[src/rtl/uart_csr_fifo.sv]
// UART register bank: TX/RX FIFOs, sticky write-1-to-clear status, interrupt enables, baud and CTRL registers.
// Define UART_LOOPBACK_EN to build CTRL[2] loopback (TX pops feed the RX FIFO).
module uart_csr_fifo #(
  parameter int DATA_W   = 8,
  parameter int TX_DEPTH = 8,
  parameter int RX_DEPTH = 8,
  parameter int DVSR_W   = 11
) (
  input  logic              clk,
  input  logic              rst_n,
  input  logic              we,
  input  logic              re,
  input  logic [4:0]        address,
  input  logic [31:0]       wdata,
  output logic [31:0]       rdata,
  output logic [DATA_W-1:0] tx_data,
  output logic              tx_start,
  input  logic              tx_done,
  output logic [DVSR_W-1:0] dvsr,
  output logic              stop2,
  input  logic [DATA_W-1:0] rx_data,
  input  logic              rx_done,
  output logic              tx_int,
  output logic              rx_int
);
  localparam int TX_AW = $clog2(TX_DEPTH);
  localparam int RX_AW = $clog2(RX_DEPTH);
  localparam logic [TX_AW:0] TX_FULL_CNT = (TX_AW+1)'(TX_DEPTH);
  localparam logic [RX_AW:0] RX_FULL_CNT = (RX_AW+1)'(RX_DEPTH);

  // Bus handshake: we/re are single-cycle strobes qualified by address. Writes commit at the
  // posedge, rdata is combinational, and an RXDATA read with re pops only when data is present.
  logic [2:0] index;
  assign index = address[4:2];

  logic [DATA_W-1:0] tx_mem [TX_DEPTH];
  logic [DATA_W-1:0] rx_mem [RX_DEPTH];
  logic [TX_AW-1:0]  tx_wr_ptr, tx_rd_ptr;
  logic [RX_AW-1:0]  rx_wr_ptr, rx_rd_ptr;
  logic [TX_AW:0]    tx_count;
  logic [RX_AW:0]    rx_count;
  logic              tx_empty, tx_full, tx_wr, tx_push, tx_pop;
  logic              rx_empty, rx_full, rx_push, rx_pop;
  logic              rx_in_valid;
  logic [DATA_W-1:0] rx_in_data, rx_head;
  logic              ctrl_tx_en, ctrl_loop;
  logic              st_tx_done, st_tx_ovf, st_rx_ovf;
  logic [3:0]        ie;
  logic              w_status;
  logic              unused_bits;

  assign unused_bits = ^{address[1:0], wdata};

  assign tx_empty = (tx_count == '0);
  assign tx_full  = (tx_count == TX_FULL_CNT);
  assign tx_wr    = we && (index == 3'd0);
  assign tx_pop   = tx_done && !tx_empty;
  // A pop in the same cycle frees the slot, so a push into a full FIFO is still accepted.
  assign tx_push  = tx_wr && (!tx_full || tx_pop);
  assign tx_data  = tx_empty ? '0 : tx_mem[tx_rd_ptr];
  assign tx_start = ctrl_tx_en && !tx_empty;

`ifdef UART_LOOPBACK_EN
  assign rx_in_valid = ctrl_loop ? tx_pop : rx_done;
  assign rx_in_data  = ctrl_loop ? tx_data : rx_data;
`else
  assign ctrl_loop   = 1'b0;
  assign rx_in_valid = rx_done;
  assign rx_in_data  = rx_data;
`endif

  assign rx_empty = (rx_count == '0);
  assign rx_full  = (rx_count == RX_FULL_CNT);
  assign rx_pop   = re && (index == 3'd3) && !rx_empty;
  assign rx_push  = rx_in_valid && (!rx_full || rx_pop);
  assign rx_head  = rx_mem[rx_rd_ptr];
  assign w_status = we && (index == 3'd4);

  always_ff @(posedge clk) begin
    if (tx_push) tx_mem[tx_wr_ptr] <= wdata[DATA_W-1:0];
    if (rx_push) rx_mem[rx_wr_ptr] <= rx_in_data;
  end

  always_ff @(posedge clk) begin
    if (!rst_n) begin
      tx_wr_ptr  <= '0;
      tx_rd_ptr  <= '0;
      tx_count   <= '0;
      rx_wr_ptr  <= '0;
      rx_rd_ptr  <= '0;
      rx_count   <= '0;
      dvsr       <= '0;
      ctrl_tx_en <= 1'b0;
      stop2      <= 1'b0;
`ifdef UART_LOOPBACK_EN
      ctrl_loop  <= 1'b0;
`endif
      ie         <= '0;
      st_tx_done <= 1'b0;
      st_tx_ovf  <= 1'b0;
      st_rx_ovf  <= 1'b0;
    end else begin
      if (tx_push) tx_wr_ptr <= tx_wr_ptr + 1'b1;
      if (tx_pop)  tx_rd_ptr <= tx_rd_ptr + 1'b1;
      if (tx_push && !tx_pop)      tx_count <= tx_count + 1'b1;
      else if (tx_pop && !tx_push) tx_count <= tx_count - 1'b1;

      if (rx_push) rx_wr_ptr <= rx_wr_ptr + 1'b1;
      if (rx_pop)  rx_rd_ptr <= rx_rd_ptr + 1'b1;
      if (rx_push && !rx_pop)      rx_count <= rx_count + 1'b1;
      else if (rx_pop && !rx_push) rx_count <= rx_count - 1'b1;

      if (we && index == 3'd1) dvsr <= wdata[DVSR_W-1:0];
      if (we && index == 3'd2) begin
        ctrl_tx_en <= wdata[0];
        stop2      <= wdata[1];
`ifdef UART_LOOPBACK_EN
        ctrl_loop  <= wdata[2];
`endif
      end
      if (we && index == 3'd5) ie <= wdata[3:0];

      // Set terms are OR-ed after the clear so a same-cycle event beats the W1C.
      st_tx_done <= tx_done || (st_tx_done && !(w_status && wdata[0]));
      st_tx_ovf  <= (tx_wr && tx_full && !tx_pop) || (st_tx_ovf && !(w_status && wdata[2]));
      st_rx_ovf  <= (rx_in_valid && rx_full && !rx_pop) || (st_rx_ovf && !(w_status && wdata[3]));
    end
  end

  always_comb begin
    rdata = '0;
    case (index)
      3'd0: begin
        rdata     = 32'(tx_count);
        rdata[31] = tx_full;
        rdata[30] = tx_empty;
      end
      3'd1: rdata = 32'(dvsr);
      3'd2: rdata = {29'd0, ctrl_loop, stop2, ctrl_tx_en};
      3'd3: begin
        if (!rx_empty) begin
          rdata     = 32'(rx_head);
          rdata[31] = 1'b1;
        end
      end
      3'd4: rdata = {26'd0, rx_full, tx_full, st_rx_ovf, st_tx_ovf, !rx_empty, st_tx_done};
      3'd5: rdata = {28'd0, ie};
      default: rdata = '0;
    endcase
  end

  assign tx_int = ie[0] && st_tx_done;
  assign rx_int = |(ie[3:1] & {st_rx_ovf, st_tx_ovf, !rx_empty});
endmodule

[config.mk]
export PLATFORM = ihp-sg13g2
export DESIGN_NAME = uart_csr_fifo
export DESIGN_NICKNAME = d
export VERILOG_FILES = /design/src/rtl/uart_csr_fifo.sv
export SDC_FILE = /design/constraint.sdc
export NUM_CORES = 1
export LEC_CHECK = 0
export ABC_CLOCK_PERIOD_IN_PS = 1800
export BUFFER_PORTS_ARGS = -buffer_cell sg13g2_buf_2
export CAP_MARGIN = 20
export CORE_ASPECT_RATIO = 0.6
export CORE_MARGIN = 20
export CORE_UTILIZATION = 40
export CTS_CLUSTER_DIAMETER = 50
export CTS_CLUSTER_SIZE = 8
export DETAILED_ROUTE_END_ITERATION = 7
export SETUP_SLACK_MARGIN = 0.02
export SYNTH_ARGS = -nofsm -noshare
export SYNTH_HDL_FRONTEND = slang
export SYNTH_SLANG_ARGS = --single-unit
[constraint.sdc]
create_clock -name clk -period 1.8 [get_ports clk]
set_clock_uncertainty 0.2 [all_clocks]
set_input_delay 0.36 -clock clk [delete_from_list [all_inputs] [get_ports clk]]
set_output_delay 0.36 -clock clk [all_outputs]
set_load 0.02 [all_outputs]
Word level (Yosys, flattened, before mapping)
Memory sizes are Yosys's and may differ from the RTL's. A register that Yosys moved wholly into a read port is not among the register bits. Cells that the tools add are included.

Output and inout port bits: 55. Register bits: 40. Memories kept: 2. Latch bits: 0. Memory bits (read-only): 0. Input port bits: 51. RAM bits: 128.

Div/mod/pow operators: 0. Reduce and logical (&&, ||, !) cells: 48. Equality and inequality tests: 7. Add/sub/neg operators: 8. Order comparisons: 0. $mul: 0. Mux-type cells: 15. Bitwise operators: 1. Shift-type cells: 0.

Memory list: rx_mem (words 8, width 8, read ports 1, clocked after Yosys merged registers in 1, wr ports 1, RTL line 37) `logic [DATA_W-1:0] rx_mem [RX_DEPTH];`; tx_mem (words 8, width 8, read ports 1, clocked after Yosys merged registers in 1, wr ports 1, RTL line 36) `logic [DATA_W-1:0] tx_mem [TX_DEPTH];`.

Operators with widths (number): 32-bit one-hot mux with 6 select lines (1); 32-bit two-way mux (1); 1-bit logical AND (26); 4-bit two-way mux (4); 3-bit by 1-bit adder with 3-bit output (second input constant) (4); 3-bit two-way mux (4); 1-bit logical NOT (11); 4-bit by 1-bit adder with 4-bit output (second input constant) (2); 4-bit == test (second input constant) (2); 4-bit logical NOT (2); 8-bit two-way mux (1); 4-bit by 1-bit subtractor with 4-bit output (second input constant) (2); 3-bit by 2-bit == test with 1-bit output (second input constant) (2); 3-bit == test (second input constant) (2); 1-bit logical OR (5); 1-bit two-way mux (4); 2-bit nonzero test (2); 3-bit AND (1); 3-bit by 1-bit == test with 1-bit output (second input constant) (1); 3-bit logical NOT (1); 3-bit OR reduction (1).

Logic depth before layout (Yosys ltp)
Gate-level depths: netlist (run 1).

Word-level depth: 9. Depth in mapped cells: 8.

Worst setup path after synthesis (run 1)
Ideal clock, no wire load.

Path kind: input to output. From: in address[4]. To: out rdata[2]. Path buffers: 2. Required time: 1.240 ns. Arrival time: 1.091 ns. Stages: 6. Slack: 0.149 ns. Cells stage by stage: buf_4 buf_2 mux4_1 nor2b_1 a221oi_1 inv_1.

Word-level cells in the longest chain between the ends: 2. Elaborated cells between the ends (all ways): 7.

Ends and longest elaborated chain: start: declaration (RTL line 13) `input logic [4:0] address,`; 3-bit == test (tied with other cells) (RTL line 132) `case (index)`; 32-bit one-hot mux with 6 select lines * (RTL line 132); end: declaration (RTL line 15) `output logic [31:0] rdata,`.

Every way passes the cells marked *; elsewhere a longest branch is shown, timed or not.

Worst setup path in the final report (run 1)
From: reg rx_count[1]. To: out rdata[5].

Word-level cells in the longest chain between the ends: 3. Elaborated cells between the ends (all ways): 4.

Ends and longest elaborated chain: start: declaration (RTL line 41) `logic [RX_AW:0] rx_count;`; start signal: assignment (RTL line 110) `if (rx_push && !rx_pop) rx_count <= rx_count + 1'b1;`; start signal: assignment (RTL line 111) `else if (rx_pop && !rx_push) rx_count <= rx_count - 1'b1;`; 4-bit logical NOT (RTL line 72) `assign rx_empty = (rx_count == '0);`; 32-bit two-way mux (RTL line 141) `if (!rx_empty) begin`; 32-bit one-hot mux with 6 select lines * (RTL line 132).

Marked as above.

==> results of run 1 <==
layer usage:
layer   GRT usage  up-vias  wire length (um)
Metal4          0        0               240
Metal5          0        -                 0
Metal3      0.126       59             14700
Metal2      0.155     2546             15000
Metal1          -     3103                 -
layout make-up:
cell class	count	area, um2
Timing Repair Buffer	173	1990
Sequential cell	174	8540
Multi-Input combinational cell	423	6330
Clock buffer	49	1500
Clock inverter	14	76.2
Tie cell	193	1400
Inverter	16	88.9
Fill cell	2081	18800
worst max-delay path by stage:
stage,cells past startpoint,start,slack (ns),to
after global routing,7,rx_count[0]$_SDFFE_PN0P_,-0.28,rdata[0]
final,6,rx_count[1]$_SDFFE_PN0P_,-0.16,rdata[5]
after global placement,8,address[2],-0.0003,tx_mem[2][7]$_DFFE_PP_
after CTS,7,rx_count[1]$_SDFFE_PN0P_,-0.20,rdata[0]
after detailed placement,8,address[2],-0.03,tx_mem[6][2]$_DFFE_PP_
after floorplan,6,address[4],0.15,rdata[2]
worst max-delay path: stages, from the launching register on:
cell      delay [ns]
dfrbpq_2        0.19
buf_2           0.12
nor3_2          0.14
and2_2          0.17
a22oi_1         0.07
o21ai_1         0.19
buf_2           0.16
metrics by stage:
| step | setup TNS (ns) | setup WS (ns) | hold slack (ns) | area [um2] |
|---|---|---|---|---|
| after floorplan | 0 | 0.149 | 0.0900 | 17200 |
| after global placement | -0.000327 | -0.000327 | 0.108 | 17700 |
| after detailed placement | -0.366 | -0.0320 | 0.108 | 17700 |
| after CTS | -1.34 | -0.201 | 0.00344 | 19600 |
| after global routing | -2.15 | -0.282 | 0.00133 | 19900 |
| final | -0.846 | -0.160 | 0.0148 | 19900 |
what timing repair did:
action	4_1_cts	5_1_grt
setup endpoints to repair	20	28
resized for setup	26	30
hold endpoints to repair	17	7
pin swaps	8	17
hold buffers	10	3
setup buffers	5	6
power groups by stage:
stage	Sequential, W	Clock [W]	Combinational [W]
6_report	0.00584	0.00394	0.000929
5_1_grt	0.00587	0.00417	0.00101
4_1_cts	0.00584	0.00399	0.000856
3_5_place_dp	0.00588	0	0.000813
3_3_place_gp	0.00588	0	0.000805
2_1_floorplan	0.00583	0	0.000649
logic make-up (layout without fill, tap and decap cells):
kind of cell,count (synthesis),count (layout),share of synthesized area
buffers and inverters,102,252,0.0643
other,2,193,0.000919
AND/OR/NAND/NOR,175,175,0.103
multiplexers,170,170,0.239
XOR/XNOR,12,12,0.0110
flip-flops,174,174,0.540
AO/OA/AOI/OAI,66,66,0.0418
cell usage in the layout (no fill, tap or decap), types with 2 or more instances in the layout:
cell,netlist,routed
dfrbpq_2,0,8
mux2_1,135,135
buf_8,7,54
nor2_2,4,5
nor3_2,4,5
buf_4,18,10
nand2_1,39,35
tiehi,1,174
buf_2,11,69
nand3b_1,4,4
nor4_1,5,4
a22oi_1,12,12
mux4_1,35,35
nand2b_1,24,24
nor3_1,5,4
nor2_1,35,34
nand4_1,3,3
and2_1,13,12
a221oi_1,6,6
dfrbpq_1,174,166
xor2_1,4,4
a21o_1,2,2
tielo,1,19
o21ai_1,11,11
nor2b_1,7,5
inv_1,15,29
nand3_1,14,14
dlygate4sd3_1,0,13
and3_1,3,3
nand2_2,1,5
nand2b_2,2,2
nor4_2,5,6
buf_1,49,58
buf_16,1,18
nor2b_2,1,3
a21oi_2,0,8
or2_1,3,3
xnor2_1,8,8
a21oi_1,35,27
state kept, by name, indices dropped and copies added (netlist names), 3 cells and up, named ones only:
signal,flops
rx_mem,64
rx_count,4
tx_count,4
dvsr,11
ie,4
rx_wr_ptr,3
tx_rd_ptr,3
tx_wr_ptr,3
rx_rd_ptr,3
tx_mem,64
==> flow_summary.toml, run 1 <==
[global_route]
grt_use_total = 0.0696
grt_pass1_vias = 6322
grt_pass1_wl_um = 45000
grt_remaining_overflow = 0
grt_max_degree = 17
antenna_found_initial = 0

[pwr]
pwr-share-seq = 0.545
p_leak_nw = 1320
p_sw_frac = 0.170
peakVddDrop_mv = 7.39
fin_total_pwr_w = 0.0107
power.net_switching_w = 0.00182
combinationalPowerShare = 0.087
intPower_w = 0.00888
clkPwrFrac = 0.368
power_density_mw_per_mm2 = 537

[critical_path]
critPathMaxFanout = 8
worstReg2RegStart = "rx_count[1]$_SDFFE_PN0P_"
r2r_slack_ns = 0.14
r2r_end = "rx_mem[3][5]$_DFFE_PP_"
crit_arrival_ns = 1.40
crit_required_ns = 1.24
setup.worst_path.end_class = "output pin"
reg2reg_depth = 7
worstSetupPathType = "reg2out"
start_kind = "flip-flop"

[floorplan]
tapCellCount = 0
die_h_um = 194
dieArea_mm2 = 0.0575
core_mm2 = 0.0388
die_w_um = 297
initial_core_util = 0.408
ios = 106
rows = 40

[clocking]
clkTransAtPathRegs_ns = 0.03
cts_tree = "done"
clock-sinks = 174
cts_root_buffer = "buf_8"
clock_latency_ns = 0.37
cts_buffers = 49
clock_path_buffers = 3
htreeDepth = 5

[hold_path]
min-delay-start = "wdata[3]"
hold_class = "in2reg"
min_to = "dvsr[3]$_SDFFE_PN0P_"
whs_path_depth = 3

[place]
gp_congestion = 0.497
numPortBuffers = 63
hpwl_um = 22400
dp_cells = 957

[timing]
setup_viol = 8
rsz0062_at_grt = "yes"
max_slew_margin = 0.876
timing.final.crit_share = 1.09
drv_fanout = 1
fin_crit_ns = 1.96
worst_slew_pin_slew_ns = 0.312
slew_viol_final = 0
setup_slack_ns = -0.160
finalHoldViolCount = 0
clock.fmax_mhz = 510

[logic_synthesis]
synthMostInstantiatedCell = "dfrbpq_1"
seq_area_frac_synth = 0.540
post-synth-top-area-fraction = 0.540
netlist_area_mm2 = 0.0158
synthCells = 701
synth_ff_type = "dfrbpq_1"
ys_types = 40
synth_largest_area_cell = "dfrbpq_1"
ys_seq_elements = 174
synth_common_cells = "174 x dfrbpq_1, 135 x mux2_1, 49 x buf_1"
synthTopCellsByArea = "dfrbpq_1 54%, mux2_1 16%, mux4_1 8.4%, buf_1 2.3%, a21oi_1 2.0%"
avgSynthCellArea_um2 = 22.5
yosys_warnings = 1

[cells_and_area]
antenna_cells = 0
syn_to_final_growth_pct = 26.2
num-nets-final = 1081
post_route_cells_drive_above_1_share = 0.187
layoutNonFillerInstCount = 1042
finalCoreUtilization = 0.514

[route]
vias = 5708
wl_per_cell_um = 28.7
drc = 0
routed_wl_um = 30000
vias_per_cell = 5.48
drt-pass1-iter-count = 4
postRouteAntennaNets = 0
first_iter_violations = 235

[status]
status = "finished with violations"
violations = "fanout limit, setup timing"

[run]
maxCapViolCount = 0
Note: power is estimated with default switching activity, not from simulation.
==> inputs of run 2 (changes only) <==
--- a/config.mk
+++ b/config.mk
@@ -5,15 +5,15 @@
 export SDC_FILE = /design/constraint.sdc
 export NUM_CORES = 1
 export LEC_CHECK = 0
-export ABC_CLOCK_PERIOD_IN_PS = 1800
+export ABC_CLOCK_PERIOD_IN_PS = 1830
 export BUFFER_PORTS_ARGS = -buffer_cell sg13g2_buf_2
 export CAP_MARGIN = 20
 export CORE_ASPECT_RATIO = 0.6
-export CORE_MARGIN = 20
 export CORE_UTILIZATION = 40
 export CTS_CLUSTER_DIAMETER = 50
 export CTS_CLUSTER_SIZE = 8
 export DETAILED_ROUTE_END_ITERATION = 7
+export GPL_ROUTABILITY_DRIVEN = 0
 export SETUP_SLACK_MARGIN = 0.02
 export SYNTH_ARGS = -nofsm -noshare
 export SYNTH_HDL_FRONTEND = slang
==> constraint.sdc (replaced) <==
create_clock -name clk -period 1.83 [get_ports clk]
set_clock_uncertainty 0.2 [all_clocks]
set_input_delay 0.366 -clock clk [delete_from_list [all_inputs] [get_ports clk]]
set_output_delay 0.366 -clock clk [all_outputs]
set_load 0.02 [all_outputs]
==> flow_summary.toml, run 2 (synthesis results as in run 1) <==
[route]
postRouteAntennaNets = 0
wl_per_cell_um = 28.3
routed_wl_um = 29400
first_iter_violations = 292
drt-pass1-iter-count = 4
vias = 5713
vias_per_cell = 5.50
drc = 0

[timing]
slew_viol_final = 0
max_slew_margin = 0.871
finalHoldViolCount = 0
rsz0062_at_grt = "yes"
fin_crit_ns = 1.92
worst_slew_pin_slew_ns = 0.323
setup_slack_ns = -0.0940
setup_viol = 8
timing.final.crit_share = 1.05
clock.fmax_mhz = 520
drv_fanout = 1
hold_slack_ns = 0.0218

[global_route]
grt_remaining_overflow = 0
grt_pass1_wl_um = 44700
grt_max_degree = 17
grt_pass1_vias = 6383
grt_use_total = 0.0713
antenna_found_initial = 0

[clocking]
cts_buffers = 49
htreeDepth = 5
clkTransAtPathRegs_ns = 0.03
cts_root_buffer = "buf_8"
clock-sinks = 174
clock_path_buffers = 3
clock_latency_ns = 0.37
cts_tree = "done"

[critical_path]
setup.worst_path.end_class = "output pin"
max_stage_delay_ns = 0.18
worstSetupPathType = "reg2out"
crit_start = "rx_count[1]$_SDFFE_PN0P_"
critPathTopFamily = "buffers and inverters"
worst-path-buf-inv = 3
crit_required_ns = 1.26
critPathMaxFanout = 8
crit_arrival_ns = 1.36
worstReg2RegStart = "rx_count[0]$_SDFFE_PN0P_"
start_kind = "flip-flop"
cp_cell_sequence = "nor4_2, buf_8, nor4_2, buf_8, a22oi_1, o21ai_1, buf_2"
critPathSlowestCell = "dfrbpq_1"

[pwr]
power_density_mw_per_mm2 = 528
peakVddDrop_mv = 7.19
p_leak_nw = 1310
fin_total_pwr_w = 0.0105

[cells_and_area]
num-nets-final = 1078
layoutNonFillerInstCount = 1039
antenna_cells = 0
syn_to_final_growth_pct = 26.4
fillers = 2079
final_common_cell = "tiehi"
finalCoreUtilization = 0.516
post_route_cells_drive_above_1_share = 0.192
final_cell_mix = "174 x tiehi, 165 x dfrbpq_1, 135 x mux2_1, 69 x buf_2, 58 x buf_8"
top_regs = "rx_mem x64, tx_mem x64, dvsr x11"

[status]
violations = "fanout limit, setup timing"
status = "finished with violations"

[floorplan]
dieArea_mm2 = 0.0551
tapCellCount = 0
initial_core_util = 0.408
ios = 106
die_w_um = 292
die_h_um = 189
core_mm2 = 0.0387
rows = 40

[place]
hpwl_um = 21700
numPortBuffers = 63
dp_cells = 949
dp_slack_ns = 0.000232

[hold_path]
hold_class = "in2reg"
min-delay-start = "wdata[1]"

[run]
maxCapViolCount = 0
-- run 2: timing repair --
action,in CTS,in global routing
setup buffers,7,11
setup endpoints to repair,22,38
hold endpoints to repair,12,0
pin swaps,15,14
gates resized for setup,34,24
gates cloned,0,0
hold buffers,9,0
-- run 2: final cells by class --
class                           count  area, um2  area share
Clock buffer                       49       1500      0.0753
Clock inverter                     14       76.2     0.00382
Inverter                           16       92.5     0.00463
Multi-Input combinational cell    423       6320       0.317
Sequential cell                   174       8540       0.428
Tie cell                          193       1400      0.0701
Timing Repair Buffer              170       2040       0.102
-- run 2: worst paths after layout --
check	end	slack, ns	cells past startpoint
max	rdata[4]	-0.09	7
min	dvsr[1]$_SDFFE_PN0P_	0.02	3
max reg2reg	rx_mem[1][5]$_DFFE_PP_	0.25	9
min reg2reg	dvsr[9]$_SDFFE_PN0P_	0.11	2
-- run 2: routing by layer --
layer / share of wire / wire length (um) / GRT usage
Metal2: 0.49 / 14500 / 0.153
Metal3: 0.50 / 14600 / 0.133
Metal4: 0.0077 / 226 / 0
Metal5: 0 / 0 / 0
-- run 2: stage by stage --
| stage | instance area, um2 | setup TNS [ns] |
|---|---|---|
| 2_1_floorplan | 17200 | 0 |
| 3_3_place_gp | 17700 | 0 |
| 3_5_place_dp | 17700 | 0 |
| 4_1_cts | 19700 | -0.781 |
| 5_1_grt | 20000 | -1.54 |
| 6_report | 20000 | -0.491 |
-- run 2: worst min-delay path, delay by kind of cell --
kind                   cells  cell delay [ns]
and+or+nand+nor            1             0.04
buffers and inverters      1             0.10
AOI/OAI and AO/OA          1             0.05
-- run 2: power breakdown --
group | total [W] | switching, W | internal [W]
Combinational | 0.000914 | 0.000407 | 0.000508
Clock | 0.00388 | 0.00126 | 0.00262
Sequential | 0.00575 | 0.000130 | 0.00562
Total | 0.0105 | 0.00180 | 0.00874
==> inputs of run 3 (changes only) <==
--- a/config.mk
+++ b/config.mk
@@ -14,7 +14,7 @@
 export CTS_CLUSTER_SIZE = 8
 export DETAILED_ROUTE_END_ITERATION = 7
 export GPL_ROUTABILITY_DRIVEN = 0
-export SETUP_SLACK_MARGIN = 0.02
+export SETUP_SLACK_MARGIN = 0.5
 export SYNTH_ARGS = -nofsm -noshare
 export SYNTH_HDL_FRONTEND = slang
 export SYNTH_SLANG_ARGS = --single-unit
==> flow_summary.toml, run 3 (synthesis results as in run 1) <==
[cells_and_area]
num-nets-final = 1095
final_common_cell = "tiehi"
syn_to_final_growth_pct = 30.6
final_cell_mix = "174 x tiehi, 156 x dfrbpq_1, 135 x mux2_1, 80 x buf_8, 63 x buf_1"
fin_area_mm2 = 0.0206
post_route_cells_drive_above_1_share = 0.223
layoutNonFillerInstCount = 1056
antenna_cells = 0
fillers = 2017
top_regs = "rx_mem x64, tx_mem x64, dvsr x11"
finalCoreUtilization = 0.533

[global_route]
grt_use_total = 0.0725
grt_remaining_overflow = 0
grt_max_degree = 17
antenna_found_initial = 0
grt_pass1_wl_um = 45700
grt_pass1_vias = 6432

[route]
routed_wl_um = 30000
vias = 5774
wl_metal2_um = 15500
first_iter_violations = 226
wl_per_cell_um = 28.4
drc = 0
wl_metal3_um = 14300
vias_per_cell = 5.47
drt-pass1-iter-count = 4
postRouteAntennaNets = 0
wl_metal4_um = 230

[timing]
rsz0062_at_grt = "yes"
max_slew_margin = 0.888
clock.fmax_mhz = 500
slew_viol_final = 0
setup_viol = 8
setup_slack_ns = -0.168
fin_tns_setup_ns = -1.04
worst_slew_pin_slew_ns = 0.280
fin_crit_ns = 2.00
finalHoldViolCount = 0
timing.final.crit_share = 1.09
drv_fanout = 1

[critical_path]
critPathTopFamily = "simple AND/OR/NAND/NOR gates"
setup.worst_path.end_class = "output pin"
cp_cell_sequence = "nor4_2, buf_1, nor3_1, a21oi_1, o21ai_1, nand2b_1, buf_2"
path_depth = 7
start_kind = "flip-flop"
crit_arrival_ns = 1.43
critPathMaxFanout = 4
crit_required_ns = 1.26
max_stage_delay_ns = 0.20
r2r_slack_ns = 0.15
worst-path-buf-inv = 2
critPathSlowestCell = "nor4_2"
worstSetupPathType = "reg2out"
reg2reg_depth = 12

[floorplan]
tapCellCount = 0
initial_core_util = 0.408
die_w_um = 292
core_mm2 = 0.0387
rows = 40
die_h_um = 189
dieArea_mm2 = 0.0551
ios = 106

[pwr]
p_leak_nw = 1290
power_density_mw_per_mm2 = 515
fin_total_pwr_w = 0.0106
peakVddDrop_mv = 4.75

[clocking]
cts_tree = "done"
clock_latency_ns = 0.37
clock-sinks = 174
clock_path_buffers = 3
cts_buffers = 49
clkTransAtPathRegs_ns = 0.03
cts_root_buffer = "buf_8"
htreeDepth = 5

[place]
dp_cells = 949
hpwl_um = 21800
placed_area_mm2 = 0.0178
numPortBuffers = 63

[status]
violations = "fanout limit, setup timing"
status = "finished with violations"

[hold_path]
whs_path_depth = 2
hold_class = "in2reg"

[run]
maxCapViolCount = 0
run 3: changes by cell type in the layout (fill, tap and decap cells not counted), moves of 4 or more:
cell / before / now
buf_8: 58 / 80
buf_2: 69 / 59
buf_1: 54 / 63
dfrbpq_1: 165 / 156
dfrbpq_2: 9 / 18
buf_4: 10 / 2
and2_1: 12 / 8
and2_2: 1 / 5
buf_16: 19 / 23
nand2_1: 36 / 32
nand2_2: 4 / 8
run 3: path summary, 6_finish.rpt:
kind,startpoint,endpoint
min,rst_n,ie[2]$_SDFFE_PN0P_
max,rx_count[0]$_SDFFE_PN0P_,rdata[1]
max reg2reg,rx_count[0]$_SDFFE_PN0P_,rx_mem[3][0]$_DFFE_PP_
min reg2reg,rx_mem[4][0]$_DFFE_PP_,rx_mem[4][0]$_DFFE_PP_
run 3: cell type report:
type	count	area, um2	share of cell area
sequential	174	8560	0.415
multi-input combinational	423	6400	0.310
clock inverter	14	76.2	0.00369
tie	193	1400	0.0679
inverter	16	99.8	0.00484
timing repair buffer	187	2590	0.126
clock buffer	49	1500	0.0729
run 3: power by group:
part | internal [W] | switching (W) | total, W
logic | 0.000572 | 0.000419 | 0.000992
clock network | 0.00262 | 0.00127 | 0.00389
registers | 0.00562 | 0.000131 | 0.00575
total | 0.00881 | 0.00182 | 0.0106
run 3: worst reg2reg max path, delay by kind of cell, from the launching register on:
family	cells	stage delay, ns
simple gates	3	0.28
buf+inv	7	0.62
compound gates	1	0.10
mux	1	0.16
flops	1	0.19
run 3: through the flow:
step	hold slack [ns]	setup WS (ns)
6_report	0.0254	-0.168
5_1_grt	0.00181	-0.302
4_1_cts	0.00495	-0.173
3_5_place_dp	0.109	-0.0216
3_3_place_gp	0.108	0.0105
2_1_floorplan	0.0900	0.257
run 3: per-layer routing:
layer | up-vias | share of wire | global-route usage
Metal1 | 3137 | - | -
Metal2 | 2578 | 0.52 | 0.161
Metal3 | 57 | 0.48 | 0.131
Metal4 | 2 | 0.0077 | 0
Metal5 | - | 0.0011 | 0.000313
run 3: timing repair:
item | in CTS | in global routing
endpoints found under the hold margin | 15 | 0
hold buffers | 9 | 0
pin swaps | 16 | 10
gates resized for setup | 71 | 40
endpoints found under the setup margin | 174 | 175
setup buffers | 22 | 13
